File: config.mk
export PLATFORM = ihp-sg13g2
export DESIGN_NAME = player_life_manager
export DESIGN_NICKNAME = d
export VERILOG_FILES = /design/src/rtl/player_life_manager.sv
export SDC_FILE = /design/constraint.sdc
export NUM_CORES = 1
export LEC_CHECK = 0
export BUFFER_PORTS_ARGS = -buffer_cell sg13g2_buf_1
export CAP_MARGIN = 25
export CORE_ASPECT_RATIO = 1.25
export CORE_MARGIN = 18
export CORE_UTILIZATION = 48
export CTS_CLUSTER_SIZE = 4
export DETAILED_ROUTE_END_ITERATION = 10
export GPL_TIMING_DRIVEN = 0
export PLACE_DENSITY = 0.67
export SYNTH_ARGS = -nofsm -noshare
export SYNTH_HDL_FRONTEND = slang
export SYNTH_SLANG_ARGS = --single-unit
File: constraint.sdc
create_clock -name clk -period 4.45 [get_ports clk]
set_input_delay 0.2225 -clock clk [delete_from_list [all_inputs] [get_ports clk]]
set_output_delay 0.2225 -clock clk [all_outputs]
set_load 0.02 [all_outputs]
File: src/rtl/player_life_manager.sv
// Player life bookkeeping: saturating damage/heal, frame-counted invulnerability
// and regeneration, with a life value that is republished only on frame_tick.
module player_life_manager #(
  parameter int MAX_PLAYER_LIFE_POINT = 100,
  parameter int INVULN_FRAMES         = 60,
  parameter int REGEN_PERIOD_FRAMES   = 120,
  parameter int REGEN_AMOUNT          = 1
) (
  input  logic       clk,
  input  logic       reset,
  input  logic       start,
  input  logic       frame_tick,
  input  logic       hit_valid,
  input  logic [7:0] hit_damage,
  input  logic       heal_valid,
  input  logic [7:0] heal_amount,
  output logic [9:0] PlayerLifePoint,
  output logic       hit_ack,
  output logic       isInvulnerable,
  output logic       isDead
);

  typedef enum logic [1:0] {IDLE, ALIVE, INVULN, DEAD} state_t;

  localparam logic [9:0]  MAX_LIFE   = 10'(MAX_PLAYER_LIFE_POINT);
  localparam logic [15:0] INV_LOAD   = 16'(INVULN_FRAMES);
  localparam logic [15:0] REGEN_LAST = 16'(REGEN_PERIOD_FRAMES - 1);
  localparam logic [10:0] REGEN_ADD  = 11'(REGEN_AMOUNT);
  localparam logic        REGEN_ON   = (REGEN_PERIOD_FRAMES != 0);

  state_t      state, state_next;
  logic [9:0]  life_int, life_next;
  logic [15:0] inv_cnt, inv_next;
  logic [15:0] regen_cnt, regen_next;
  logic [9:0]  publish_next;
  logic        ack_next;

  logic        live;
  logic        hit_accept;
  logic [9:0]  after_hit;
  logic        dying;
  logic        heal_apply;
  logic [10:0] heal_sum;
  logic [9:0]  after_heal;
  logic        regen_tick;
  logic        regen_step;
  logic [10:0] regen_sum;
  logic [9:0]  after_regen;

  // Event pipeline within one cycle: hit first, then heal, then regen.
  assign live       = (state == ALIVE) || (state == INVULN);
  assign hit_accept = (state == ALIVE) && hit_valid && (hit_damage != 8'd0);
  assign after_hit  = !hit_accept                      ? life_int :
                      ({2'b00, hit_damage} >= life_int) ? 10'd0 :
                      life_int - {2'b00, hit_damage};
  assign dying      = hit_accept && (after_hit == 10'd0);
  assign heal_apply = heal_valid && !dying;
  assign heal_sum   = {1'b0, after_hit} + {3'b000, heal_amount};
  assign after_heal = !heal_apply                     ? after_hit :
                      (heal_sum > {1'b0, MAX_LIFE})   ? MAX_LIFE :
                      heal_sum[9:0];

  // Regen pacing looks at the life held before this cycle's events.
  assign regen_tick  = REGEN_ON && frame_tick && (life_int < MAX_LIFE) && !dying;
  assign regen_step  = regen_tick && (regen_cnt == REGEN_LAST);
  assign regen_sum   = {1'b0, after_heal} + REGEN_ADD;
  assign after_regen = !regen_step                   ? after_heal :
                       (regen_sum > {1'b0, MAX_LIFE}) ? MAX_LIFE :
                       regen_sum[9:0];

  assign isInvulnerable = (state == INVULN);
  assign isDead         = (state == DEAD);

  always_ff @(posedge clk) begin
    if (reset) begin
      state           <= IDLE;
      life_int        <= '0;
      inv_cnt         <= '0;
      regen_cnt       <= '0;
      PlayerLifePoint <= '0;
      hit_ack         <= 1'b0;
    end else begin
      state           <= state_next;
      life_int        <= life_next;
      inv_cnt         <= inv_next;
      regen_cnt       <= regen_next;
      PlayerLifePoint <= publish_next;
      hit_ack         <= ack_next;
    end
  end

  always_comb begin
    state_next   = state;
    life_next    = life_int;
    inv_next     = inv_cnt;
    regen_next   = regen_cnt;
    publish_next = PlayerLifePoint;
    ack_next     = 1'b0;

    if (start) begin
      state_next   = ALIVE;
      life_next    = MAX_LIFE;
      regen_next   = '0;
      publish_next = MAX_LIFE;
    end else begin
      if (frame_tick && (state != IDLE))
        publish_next = life_int;

      case (state)
        ALIVE: begin
          if (hit_accept) begin
            ack_next   = 1'b1;
            inv_next   = INV_LOAD;
            state_next = dying ? DEAD : INVULN;
          end
        end
        INVULN: begin
          if (frame_tick) begin
            inv_next = inv_cnt - 16'd1;
            if (inv_cnt == 16'd1)
              state_next = ALIVE;
          end
        end
        default: ;
      endcase

      if (live) begin
        life_next = after_regen;
        if (life_int >= MAX_LIFE || regen_step)
          regen_next = '0;
        else if (regen_tick)
          regen_next = regen_cnt + 16'd1;
      end
    end
  end

endmodule

After elaboration in Yosys (flattened, before gate mapping)
Cells that the tools add are included.

Register bits after elaboration: 55. Input port bits: 22. Output and inout bits: 13. Word-level logic and storage cells: 79.

Add/sub/neg operators: 5. Order comparisons: 5. Equal/unequal tests: 11. Multiplexer cells: 22. Bitwise logic cells: 2. Reduce and logical (&&, ||, !) cells: 25.

Operators with widths (number): $mux W16 (4); $mux W10 (6); $pmux W16 S2 (1); $mux W7 (4); $gt A11 B7 Y1 const B (2); $add A16 B1 Y16 const B (1); $eq A16 B1 Y1 const B (1); $eq A16 B7 Y1 const B (1); $sub A16 B1 Y16 const B (1); $reduce_and A4 Y1 (3); $add A10 B1 Y11 const B (1); $add A10 B8 Y11 (1); $ge A10 B7 Y1 const B (1); $ge A8 B10 Y1 (1); $logic_not A10 Y1 (1); $lt A10 B7 Y1 const B (1); $reduce_bool A2 Y1 (5); $sub A10 B8 Y10 (1); $logic_and A1 B1 Y1 (8); $reduce_bool A8 Y1 (1); $mux W2 (3); $ne A3 B3 Y1 const B (2); $eq A2 B2 Y1 const B (2); $ne A2 B2 Y1 const B (2); other kinds (12) (16).

Logic depth before layout (Yosys ltp)
Gate-level depths: netlist of the first run.

Depth in word-level cells: 15. Mapped depth: 22. Gate-level depth less buffers: 16.

Least setup slack after synthesis of the first run
No wires, ideal clock.

Kind: register to register. Start point: register life_int[1]. End point: register life_int[6]. Setup time: 0.139 ns. Data arrival time: 2.917 ns. Slack: 1.394 ns. Stages on the path, launching flop included: 23. Path buffers: 6. Clock period less this slack: 3.056 ns. Cell sequence: dfrbpq_1 > buf_16 > nand2b_2 > a221oi_1 > buf_4 > a21oi_2 > or3_1 > buf_4 > a21o_1 > buf_8 > or4_1 > a21o_1 > a221oi_1 > buf_4 > nor2b_2 > a221oi_1 > or2_1 > a21o_1 > o21ai_1 > and4_1 > buf_8 > nand4_1 > a221oi_1.

Longest elaborated chain between the ends: 14.

RTL lines: from (decl) (line 32) `logic [9:0] life_int, life_next;`; from (signal assigned) (line 84) `life_int <= life_next;`; branches (longest 11 deep; another with $add A10 B8 Y11); $mux W10 * (line 67) `assign after_regen = !regen_step ? after_heal :`; $mux W7 * (line 127) `if (live) begin`; $mux W7 * (line 100) `if (start) begin`.

Mark *: on every way between the ends. The select of a mux whose other input is x is not followed. A chain may end at the register's enable or synchronous reset.

Worst setup path after layout of the first run
Start point: input port hit_damage[4]. End point: register life_int[6].

Longest elaborated chain between the ends: 14.

RTL lines: from (decl) (line 14) `input logic [7:0] hit_damage,`; branches (longest 11 deep; another with $add A10 B8 Y11); $mux W10 * (line 67); $mux W7 * (line 127); $mux W7 * (line 100).

Marks and branches as above.

==> impl_metrics.toml, run 1 <==
[power_and_ir_drop]
switching_share = 0.209
switchingPower_uw = 243
peakVddDrop_uv = 1990
p_clk_frac = 0.228
p_int_uw = 916
p_per_area_mw_per_mm2 = 131
p_comb_frac = 0.172
p_leak_nw = 477
seqPwrFrac = 0.600

[timing]
finalCriticalPeriod_ns = 3.63
tightestPinTransition_ns = 0.430
fin_crit_sh = 0.816
holdWs_ns = 0.257
fmax_ghz = 0.275
slew_headroom = 0.828
rsz0062_at_grt = "no"
report.final.hold_viol_count = 0
drv_fanout = 0
tns_ns = 0
worst_clock_skew_ns = 0.00424
drv_slew = 0
setup_viol = 0

[global_route]
grt_pass1_wl_mm = 24.6
grtUsagemetal2 = 0.221
antenna_found_initial = 0
grt_max_degree = 9
use_metal4 = 0.00118
grtUsagemetal3 = 0.106
grt_pass1_vias = 4072
top_usage_layer = "Metal2"
gr-usage-all-layers = 0.0789
grt_overflow = 0

[worst_setup_path]
worstPathRequired_ns = 4.49
reg2reg_depth = 23
path_class = "in -> reg"
crit_path_end = "life_int[6]"
cp_data_arrival_time_ns = 3.67
crit_top_cell = "buf_1"
worstReg2RegEnd = "life_int[6]"
slowest_stage = "o21ai_1"
cp-end-kind = "register"
cp_max_fo = 8
crit_path_start = "hit_damage[4]"
worstSetupStartpointType = "input pin"
crit_chain = "buf_1 -> buf_1 -> buf_1 -> nor4_1 -> a21oi_1 -> buf_2 -> buf_1 -> and2_1 -> a21o_1 -> buf_8 -> buf_1 -> nor2_1 -> nand4_1 -> a221oi_1 -> buf_4 -> nor2b_2 -> a221oi_1 -> or2_1 -> a21o_1 -> o21ai_1 -> and4_1 -> buf_8 -> nand4_1 -> a221oi_1"
r2r-start = "life_int[1]"
reg2reg_slack_ns = 0.86
cp_slowest_stage_delay_ns = 0.24

[floorplanning]
io_pins = 35
start_util = 0.493
dieArea_sq_mm = 0.0270
fp.dieH_um = 179
row_count = 37
core_sq_mm = 0.0160
die_width_um = 151
nWellTaps = 0

[yosys]
ys_ff_latch = 55
ys_seq_area_frac = 0.342
avgSynthCellArea_sq_um = 13.5
synth_area_sq_mm = 0.00788
synth_area_leader_cell = "dfrbpq_1"
synthTopCellsByArea = "dfrbpq_1 (34%), xnor2_1 (6.3%), nand2_1 (6.1%)"
netlist_instances = 582
synth_top_area_frac = 0.342
post_synth_num_cell_types = 37
ys_warn_count = 1

[outcome]
status = "completed"

[cells_and_area]
layout_commonest_cell = "buf_1"
drive_gt1_frac = 0.0519
final_cell_mix = "buf_1 (74), nor2_1 (66), nand2_1 (66)"
antenna_cells = 0
nNetsFinal = 717
area_growth_pct = 12.2
fillers = 932

[clocking]
cts_tree = "built"
cts_root_buffer = "buf_8"
clock_sinks = 55
clk-insertion-delay-late_ns = 0.18
hold_buffers = 0
cts_resized = 0
numCtsBuffers = 9
cts_setup_buffers = 0
h-tree-depth = 3
clock_path_buffers = 2
cts.reportedPaths.clkPinSlew_ns = 0.03

[drt]
avgRoutedWirePerCell_um = 21.6
dr_wl_metal4_um = 724
postRouteAntennaNets = 0
drt_wl_total_mm = 15.0
wl_metal2_mm = 8.59
vias = 4206
metal3_length_mm = 5.68
first_pass_iters = 4
drt_iter0_drc = 263
drc = 0
viasPerCell = 6.06

[place]
hpwlAfterDp_mm = 12.2
place.gp.congestion = 0.484
io_buffers = 28

[worst_hold_path]
hp-class = "in -> reg"

[run]
cap_violations = 0
==> kinds of logic (layout without fill, tap and decap cells) <==
family / after synthesis / in the layout / share of synthesized area
buf+inv: 66 / 124 / 0.0728
xor+xnor: 50 / 50 / 0.0921
simple gates: 285 / 285 / 0.323
flops: 55 / 55 / 0.342
compound gates: 119 / 119 / 0.155
mux: 6 / 6 / 0.0138
other cells: 1 / 55 / 0.000921
==> flip-flops by register name, indices dropped and copies added (netlist names) <==
register / count
inv_cnt: 16
regen_cnt: 16
PlayerLifePoint: 10
life_int: 10
state: 2
hit_ack: 1
==> cell usage after synthesis <==
cell type / number
a21o_1: 16
a21oi_1: 46
a21oi_2: 3
a221oi_1: 11
a22oi_1: 4
and2_1: 12
and3_1: 5
and3_2: 1
and4_1: 7
buf_1: 26
buf_16: 1
buf_2: 9
buf_4: 6
buf_8: 2
dfrbpq_1: 55
inv_1: 20
inv_2: 2
mux2_1: 6
nand2_1: 66
nand2b_1: 22
nand2b_2: 1
nand3_1: 18
nand3b_1: 7
nand4_1: 10
nor2_1: 66
nor2_2: 1
nor2b_1: 13
nor2b_2: 1
nor3_1: 17
nor4_1: 24
o21ai_1: 39
or2_1: 4
or3_1: 6
or4_1: 4
tiehi: 1
xnor2_1: 34
xor2_1: 16
==> how the worst min path moves through the flow <==
stage | from | to | slack [ns] | depth (start not counted)
final | reset | life_int[6] | 0.26 | 2
after floorplan | inv_cnt[14] | inv_cnt[14] | 0.28 | 2
after global routing | reset | life_int[6] | 0.27 | 2
after detailed placement | PlayerLifePoint[0] | PlayerLifePoint[0] | 0.29 | 2
after CTS | reset | life_int[6] | 0.26 | 2
after global placement | PlayerLifePoint[4] | PlayerLifePoint[4] | 0.29 | 2
==> final cells by class <==
type                       count  area (sq um)  share of cell area
clock buffer                   9           212              0.0240
inverter                      22           123              0.0140
timing repair buffer          48           348              0.0394
tie                           55           399              0.0452
clock inverter                 1          5.44            0.000616
multi-input combinational    460          4600               0.521
buffer                        44           450              0.0509
sequential                    55          2690               0.305
==> metal layers <==
layer | vias to the layer above | part of all wire
Metal5 | - | 0.00060
Metal3 | 132 | 0.38
Metal1 | 2216 | -
Metal4 | 2 | 0.048
Metal2 | 1856 | 0.57
==> power by group through the flow <==
stage | sequential, mW | clock (mW) | combinational (mW)
floorplan | 0.701 | 0 | 0.146
global placement | 0.701 | 0 | 0.188
detailed placement | 0.701 | 0 | 0.197
CTS | 0.695 | 0.272 | 0.198
global route | 0.695 | 0.291 | 0.223
finish | 0.695 | 0.264 | 0.200
==> metrics by stage <==
| step | std cells | setup slack, ns | power (mW) | utilization | instance area [sq um] |
|---|---|---|---|---|---|
| after global routing | 694 | 0.417 | 1.21 | 0.553 | 8840 |
| final | 694 | 0.818 | 1.16 | 0.553 | 8840 |
| after floorplan | 636 | 1.39 | 0.847 | - | 8270 |
| after detailed placement | 684 | 0.667 | 0.898 | 0.539 | 8620 |
| after global placement | 664 | 0.980 | 0.889 | 0.530 | 8470 |
| after CTS | 694 | 0.851 | 1.16 | 0.553 | 8840 |
==> worst max-delay path: cells and delay by family <==
family / cells / cell delay [ns]
AO/OA/AOI/OAI: 7 / 1.09
buffers and inverters: 9 / 1.07
AND/OR/NAND/NOR: 8 / 1.28
Note: power is estimated with default switching activity, not from simulation.
==> inputs of run 2 (changes only) <==
--- a/config.mk
+++ b/config.mk
@@ -13,7 +13,7 @@
 export CTS_CLUSTER_SIZE = 4
 export DETAILED_ROUTE_END_ITERATION = 10
 export GPL_TIMING_DRIVEN = 0
-export PLACE_DENSITY = 0.67
+export PLACE_DENSITY = 0.7
 export SYNTH_ARGS = -nofsm -noshare
 export SYNTH_HDL_FRONTEND = slang
 export SYNTH_SLANG_ARGS = --single-unit
==> constraint.sdc (replaced) <==
create_clock -name clk -period 3.2 [get_ports clk]
set_input_delay 0.16 -clock clk [delete_from_list [all_inputs] [get_ports clk]]
set_output_delay 0.16 -clock clk [all_outputs]
set_load 0.02 [all_outputs]
==> impl_metrics.toml, run 2 (same netlist as run 1, synthesis figures left out) <==
[cells_and_area]
multi_input_area_sq_mm = 0.00472
antenna_cells = 0
layout_commonest_cell = "buf_1"
final_cell_mix = "buf_1 (98), nor2_1 (65), nand2_1 (65)"
fin_util = 0.586
ff_latch_area_sq_mm = 0.00271
layoutNonFillerInstCount = 732
area_growth_pct = 18.8
fillers = 928
design_area_sq_mm = 0.00936
drive_gt1_frac = 0.101
nNetsFinal = 755
top_regs = "inv_cnt x16, regen_cnt x16"

[drt]
viasPerCell = 6.02
vias = 4407
drt_wl_total_mm = 16.1
drc = 0
avgRoutedWirePerCell_um = 22.0
first_pass_iters = 5
drt_iter0_drc = 316
postRouteAntennaNets = 0

[worst_setup_path]
slowest_stage = "dfrbpq_2"
worstPathRequired_ns = 3.26
cp-end-kind = "register"
reg2reg_slack_ns = -0.03
cp.buffers_inverters = 8
cp_data_arrival_time_ns = 3.28
worstSetupStartpointType = "register"
cp_max_fo = 8
crit_top_cell = "buf_4"
path_delay_family = "simple AND/OR/NAND/NOR gates"
crit_chain = "inv_2 -> a221oi_1 -> buf_4 -> nor2_2 -> or3_1 -> buf_4 -> a21o_1 -> buf_8 -> buf_4 -> or4_1 -> a21o_1 -> a221oi_1 -> buf_4 -> nor2b_2 -> a221oi_1 -> or2_1 -> a21o_1 -> o21ai_1 -> and4_1 -> buf_8 -> buf_1 -> and4_1 -> nor4_2"
path_class = "reg -> reg"
cp_slowest_stage_delay_ns = 0.24

[clocking]
hold_buffers = 0
clk-insertion-delay-late_ns = 0.18
numCtsBuffers = 9
cts_tree = "built"
cts.reportedPaths.clkPinSlew_ns = 0.03
h-tree-depth = 3
cts_root_buffer = "buf_8"
clock_sinks = 55
clock_path_buffers = 2

[global_route]
grt_pass1_vias = 4193
antenna_found_initial = 0
gr-usage-all-layers = 0.0817
grt_pass1_wl_mm = 25.5
grt_overflow = 0
grt_max_degree = 9

[place]
hpwlAfterDp_mm = 12.3
place_inst = 684
placed_area_sq_mm = 0.00862
place_ws_ns = -0.499
place.gp.congestion = 0.481
io_buffers = 28

[floorplanning]
start_util = 0.493
nWellTaps = 0
row_count = 37
fp.dieH_um = 179
die_width_um = 151
dieArea_sq_mm = 0.0270
io_pins = 35
core_sq_mm = 0.0160

[timing]
worst_slack_ns = -0.0284
worst_clock_skew_ns = 0.00367
finalCriticalPeriod_ns = 3.23
drv_fanout = 0
fin_crit_sh = 1.01
slew_headroom = 0.834
setup_viol = 1
report.final.hold_viol_count = 0
rsz0062_at_grt = "yes"
fmax_ghz = 0.310
tightestPinTransition_ns = 0.416
drv_slew = 0

[power_and_ir_drop]
peakVddDrop_uv = 1620
p_int_mw = 1.30
p_per_area_mw_per_mm2 = 177
p_leak_nw = 451
p_clk_frac = 0.224
p_total_mw = 1.65
p_comb_frac = 0.188
switching_share = 0.215
switchingPower_uw = 355
seqPwrFrac = 0.588

[outcome]
violations = "setup timing"
status = "complete, but fails checks"

[run]
cap_violations = 0

[worst_hold_path]
hp-class = "in -> reg"
run 2: worst paths after layout:
check / startpoint / to / cells after the start
worst max-delay path: life_int[2] / life_int[5] / 23
worst min-delay path: reset / life_int[6] / 2
worst max register to register: life_int[2] / life_int[5] / 23
worst min register to register: PlayerLifePoint[1] / PlayerLifePoint[1] / 2
run 2: repair_timing:
| action | in CTS | in global routing |
|---|---|---|
| setup buffers | 21 | 26 |
| gates cloned | 0 | 0 |
| pin swaps | 12 | 30 |
| setup endpoints to repair | 10 | 11 |
| gates resized for setup | 17 | 26 |
run 2: worst register-to-register path: stages, from the launching register on:
cell and delay (ns):
dfrbpq_2 0.24, inv_2 0.06, a221oi_1 0.15, buf_4 0.14, nor2_2 0.05, or3_1 0.16, buf_4 0.09, a21o_1 0.12
buf_8 0.08, buf_4 0.09, or4_1 0.21, a21o_1 0.12, a221oi_1 0.15, buf_4 0.14, nor2b_2 0.10, a221oi_1 0.10
or2_1 0.16, a21o_1 0.16, o21ai_1 0.16, and4_1 0.21, buf_8 0.09, buf_1 0.10, and4_1 0.18, nor4_2 0.05
run 2: per-stage QoR:
stage	setup TNS, ns	hold WS, ns
after global placement	-0.530	0.288
after CTS	0	0.208
after floorplan	0	0.274
after global routing	-0.719	0.250
after detailed placement	-3.20	0.291
final	-0.0284	0.227
run 2: area by class of cell:
class,count,area share
tie cells,55,0.0426
clock inverters,1,0.000581
plain buffers,40,0.0481
repair buffers,90,0.0793
clock buffers,9,0.0227
multi-input cells,460,0.504
flip-flops and latches,55,0.289
inverters,22,0.0132
run 2: power by group through the flow:
stage | Sequential [mW] | Combinational (mW) | Clock, mW
floorplan | 0.975 | 0.204 | 0
global placement | 0.974 | 0.261 | 0
detailed placement | 0.975 | 0.274 | 0
CTS | 0.968 | 0.289 | 0.383
global route | 0.973 | 0.345 | 0.405
finish | 0.972 | 0.311 | 0.371
run 2: layer usage:
metal	up-vias	track usage	wire length (um)
Metal5	-	0	0
Metal3	194	0.109	5860
Metal4	0	0.00287	1040
Metal2	1924	0.228	9220
Metal1	2289	-	-
==> inputs of run 3 (changes only) <==
--- a/config.mk
+++ b/config.mk
@@ -5,6 +5,7 @@
 export SDC_FILE = /design/constraint.sdc
 export NUM_CORES = 1
 export LEC_CHECK = 0
+export ABC_AREA = 0
 export BUFFER_PORTS_ARGS = -buffer_cell sg13g2_buf_1
 export CAP_MARGIN = 25
 export CORE_ASPECT_RATIO = 1.25
@@ -14,6 +15,8 @@
 export DETAILED_ROUTE_END_ITERATION = 10
 export GPL_TIMING_DRIVEN = 0
 export PLACE_DENSITY = 0.7
+export SKIP_CTS_REPAIR_TIMING = 1
 export SYNTH_ARGS = -nofsm -noshare
 export SYNTH_HDL_FRONTEND = slang
 export SYNTH_SLANG_ARGS = --single-unit
+export TNS_END_PERCENT = 1
==> impl_metrics.toml, run 3 (same netlist as run 1, synthesis figures left out) <==
[timing]
holdWs_ns = 0.214
setup_viol = 2
worst_slack_ns = -0.0437
fin_crit_sh = 1.01
worst_clock_skew_ns = 0.00358
report.final.hold_viol_count = 0
fmax_ghz = 0.308
slew_headroom = 0.838
rsz0062_at_grt = "yes"
tightestPinTransition_ns = 0.405
drv_fanout = 0
finalCriticalPeriod_ns = 3.24
drv_slew = 0

[clocking]
cts.reportedPaths.clkPinSlew_ns = 0.03
cts_tree = "built"
clock_sinks = 55
clk-insertion-delay-late_ns = 0.18
cts_root_buffer = "buf_8"
h-tree-depth = 3
numCtsBuffers = 9
clock_path_buffers = 2

[floorplanning]
dieArea_sq_mm = 0.0270
die_width_um = 151
core_sq_mm = 0.0160
start_util = 0.493
row_count = 37
nWellTaps = 0
fp.dieH_um = 179
io_pins = 35

[global_route]
grt_pass1_wl_mm = 24.9
grt_overflow = 0
gr-usage-all-layers = 0.0799
grt_max_degree = 9
grt_pass1_vias = 4116
antenna_found_initial = 0

[place]
hpwlAfterDp_mm = 12.3
io_buffers = 28
place.gp.congestion = 0.481
placed_area_sq_mm = 0.00862

[worst_hold_path]
min_path_cells = 2
hp-start = "reset"
hp-class = "in -> reg"
min_to = "life_int[6]"

[cells_and_area]
fillers = 926
nNetsFinal = 751
final_cell_mix = "buf_1 (98), nand2_1 (65), nor2_1 (62)"
ff_latch_area_sq_mm = 0.00270
area_growth_pct = 17.8
multi_input_area_sq_mm = 0.00470
drive_gt1_frac = 0.0893
layout_commonest_cell = "buf_1"
antenna_cells = 0
top_regs = "inv_cnt x16, regen_cnt x16"
design_area_sq_mm = 0.00928

[worst_setup_path]
cp_data_arrival_time_ns = 3.27
path_class = "reg -> reg"
path_delay_family = "simple AND/OR/NAND/NOR gates"
cp.buffers_inverters = 4
worstReg2RegEnd = "life_int[6]"
r2r-start = "state[1]"
worstSetupStartpointType = "register"
cp_slowest_stage_delay_ns = 0.30
worstPathRequired_ns = 3.23
slowest_stage = "nand4_1"
reg2reg_depth = 20
cp-end-kind = "register"
crit_chain = "buf_8 -> nand3b_1 -> buf_2 -> buf_8 -> nand3b_1 -> nand4_1 -> a21o_1 -> a21o_1 -> a21oi_2 -> mux2_1 -> nor4_2 -> nand2_1 -> a221oi_1 -> or2_1 -> a21oi_2 -> a221oi_1 -> and4_1 -> buf_8 -> nand4_1 -> a221oi_1"
cp_max_fo = 8
reg2reg_slack_ns = -0.04

[outcome]
status = "complete, but fails checks"
violations = "setup timing"

[power_and_ir_drop]
peakVddDrop_uv = 1420
p_leak_nw = 454
p_per_area_mw_per_mm2 = 177

[drt]
avgRoutedWirePerCell_um = 22.1
drt_wl_total_mm = 16.1
first_pass_iters = 5
viasPerCell = 5.99
postRouteAntennaNets = 0
drc = 0
vias = 4364
drt_iter0_drc = 264

[run]
cap_violations = 0
==> run 3: layout make-up <==
cell class | count | share of cell area
Sequential cell | 55 | 0.291
Inverter | 22 | 0.0133
Buffer | 41 | 0.0499
Clock inverter | 1 | 0.000587
Timing Repair Buffer | 85 | 0.0726
Clock buffer | 9 | 0.0229
Multi-Input combinational cell | 460 | 0.507
Tie cell | 55 | 0.0430
==> run 3: stage by stage <==
| step | setup TNS [ns] | util | worst slack (ns) | total power [mW] | std cells |
|---|---|---|---|---|---|
| floorplan | 0 | - | 0.144 | 1.18 | 636 |
| global placement | -0.530 | 0.530 | -0.207 | 1.24 | 664 |
| detailed placement | -3.20 | 0.539 | -0.499 | 1.25 | 684 |
| CTS | -1.85 | 0.553 | -0.390 | 1.62 | 694 |
| global route | -1.06 | 0.581 | -0.250 | 1.72 | 728 |
| finish | -0.0473 | 0.581 | -0.0437 | 1.65 | 728 |
==> run 3: how the worst max path moves through the flow <==
stage / startpoint / end / slack [ns] / cells after the start
final: state[1] / life_int[6] / -0.04 / 20
after global routing: state[1] / life_int[6] / -0.25 / 20
after CTS: state[0] / life_int[6] / -0.39 / 21
after detailed placement: hit_damage[4] / life_int[6] / -0.50 / 24
after global placement: hit_damage[4] / life_int[6] / -0.21 / 22
after floorplan: life_int[1] / life_int[6] / 0.14 / 22
==> run 3: worst reg2reg max path: stages (launching register included) <==
cell,delay (ns)
dfrbpq_2,0.19
buf_8,0.08
nand3b_1,0.07
buf_2,0.10
buf_8,0.08
nand3b_1,0.07
nand4_1,0.30
a21o_1,0.21
a21o_1,0.17
a21oi_2,0.13
mux2_1,0.21
nor4_2,0.16
nand2_1,0.10
a221oi_1,0.21
or2_1,0.14
a21oi_2,0.06
a221oi_1,0.23
and4_1,0.23
buf_8,0.09
nand4_1,0.10
a221oi_1,0.16
==> run 3: routing by layer <==
| layer | wire, um | GRT usage |
|---|---|---|
| Metal5 | 0 | 0 |
| Metal4 | 979 | 0.00406 |
| Metal3 | 5890 | 0.109 |
| Metal2 | 9220 | 0.219 |
==> run 3: where the power goes <==
part,switching [mW],internal (mW)
sequential,0.0116,0.958
clock,0.162,0.208
combinational,0.179,0.127
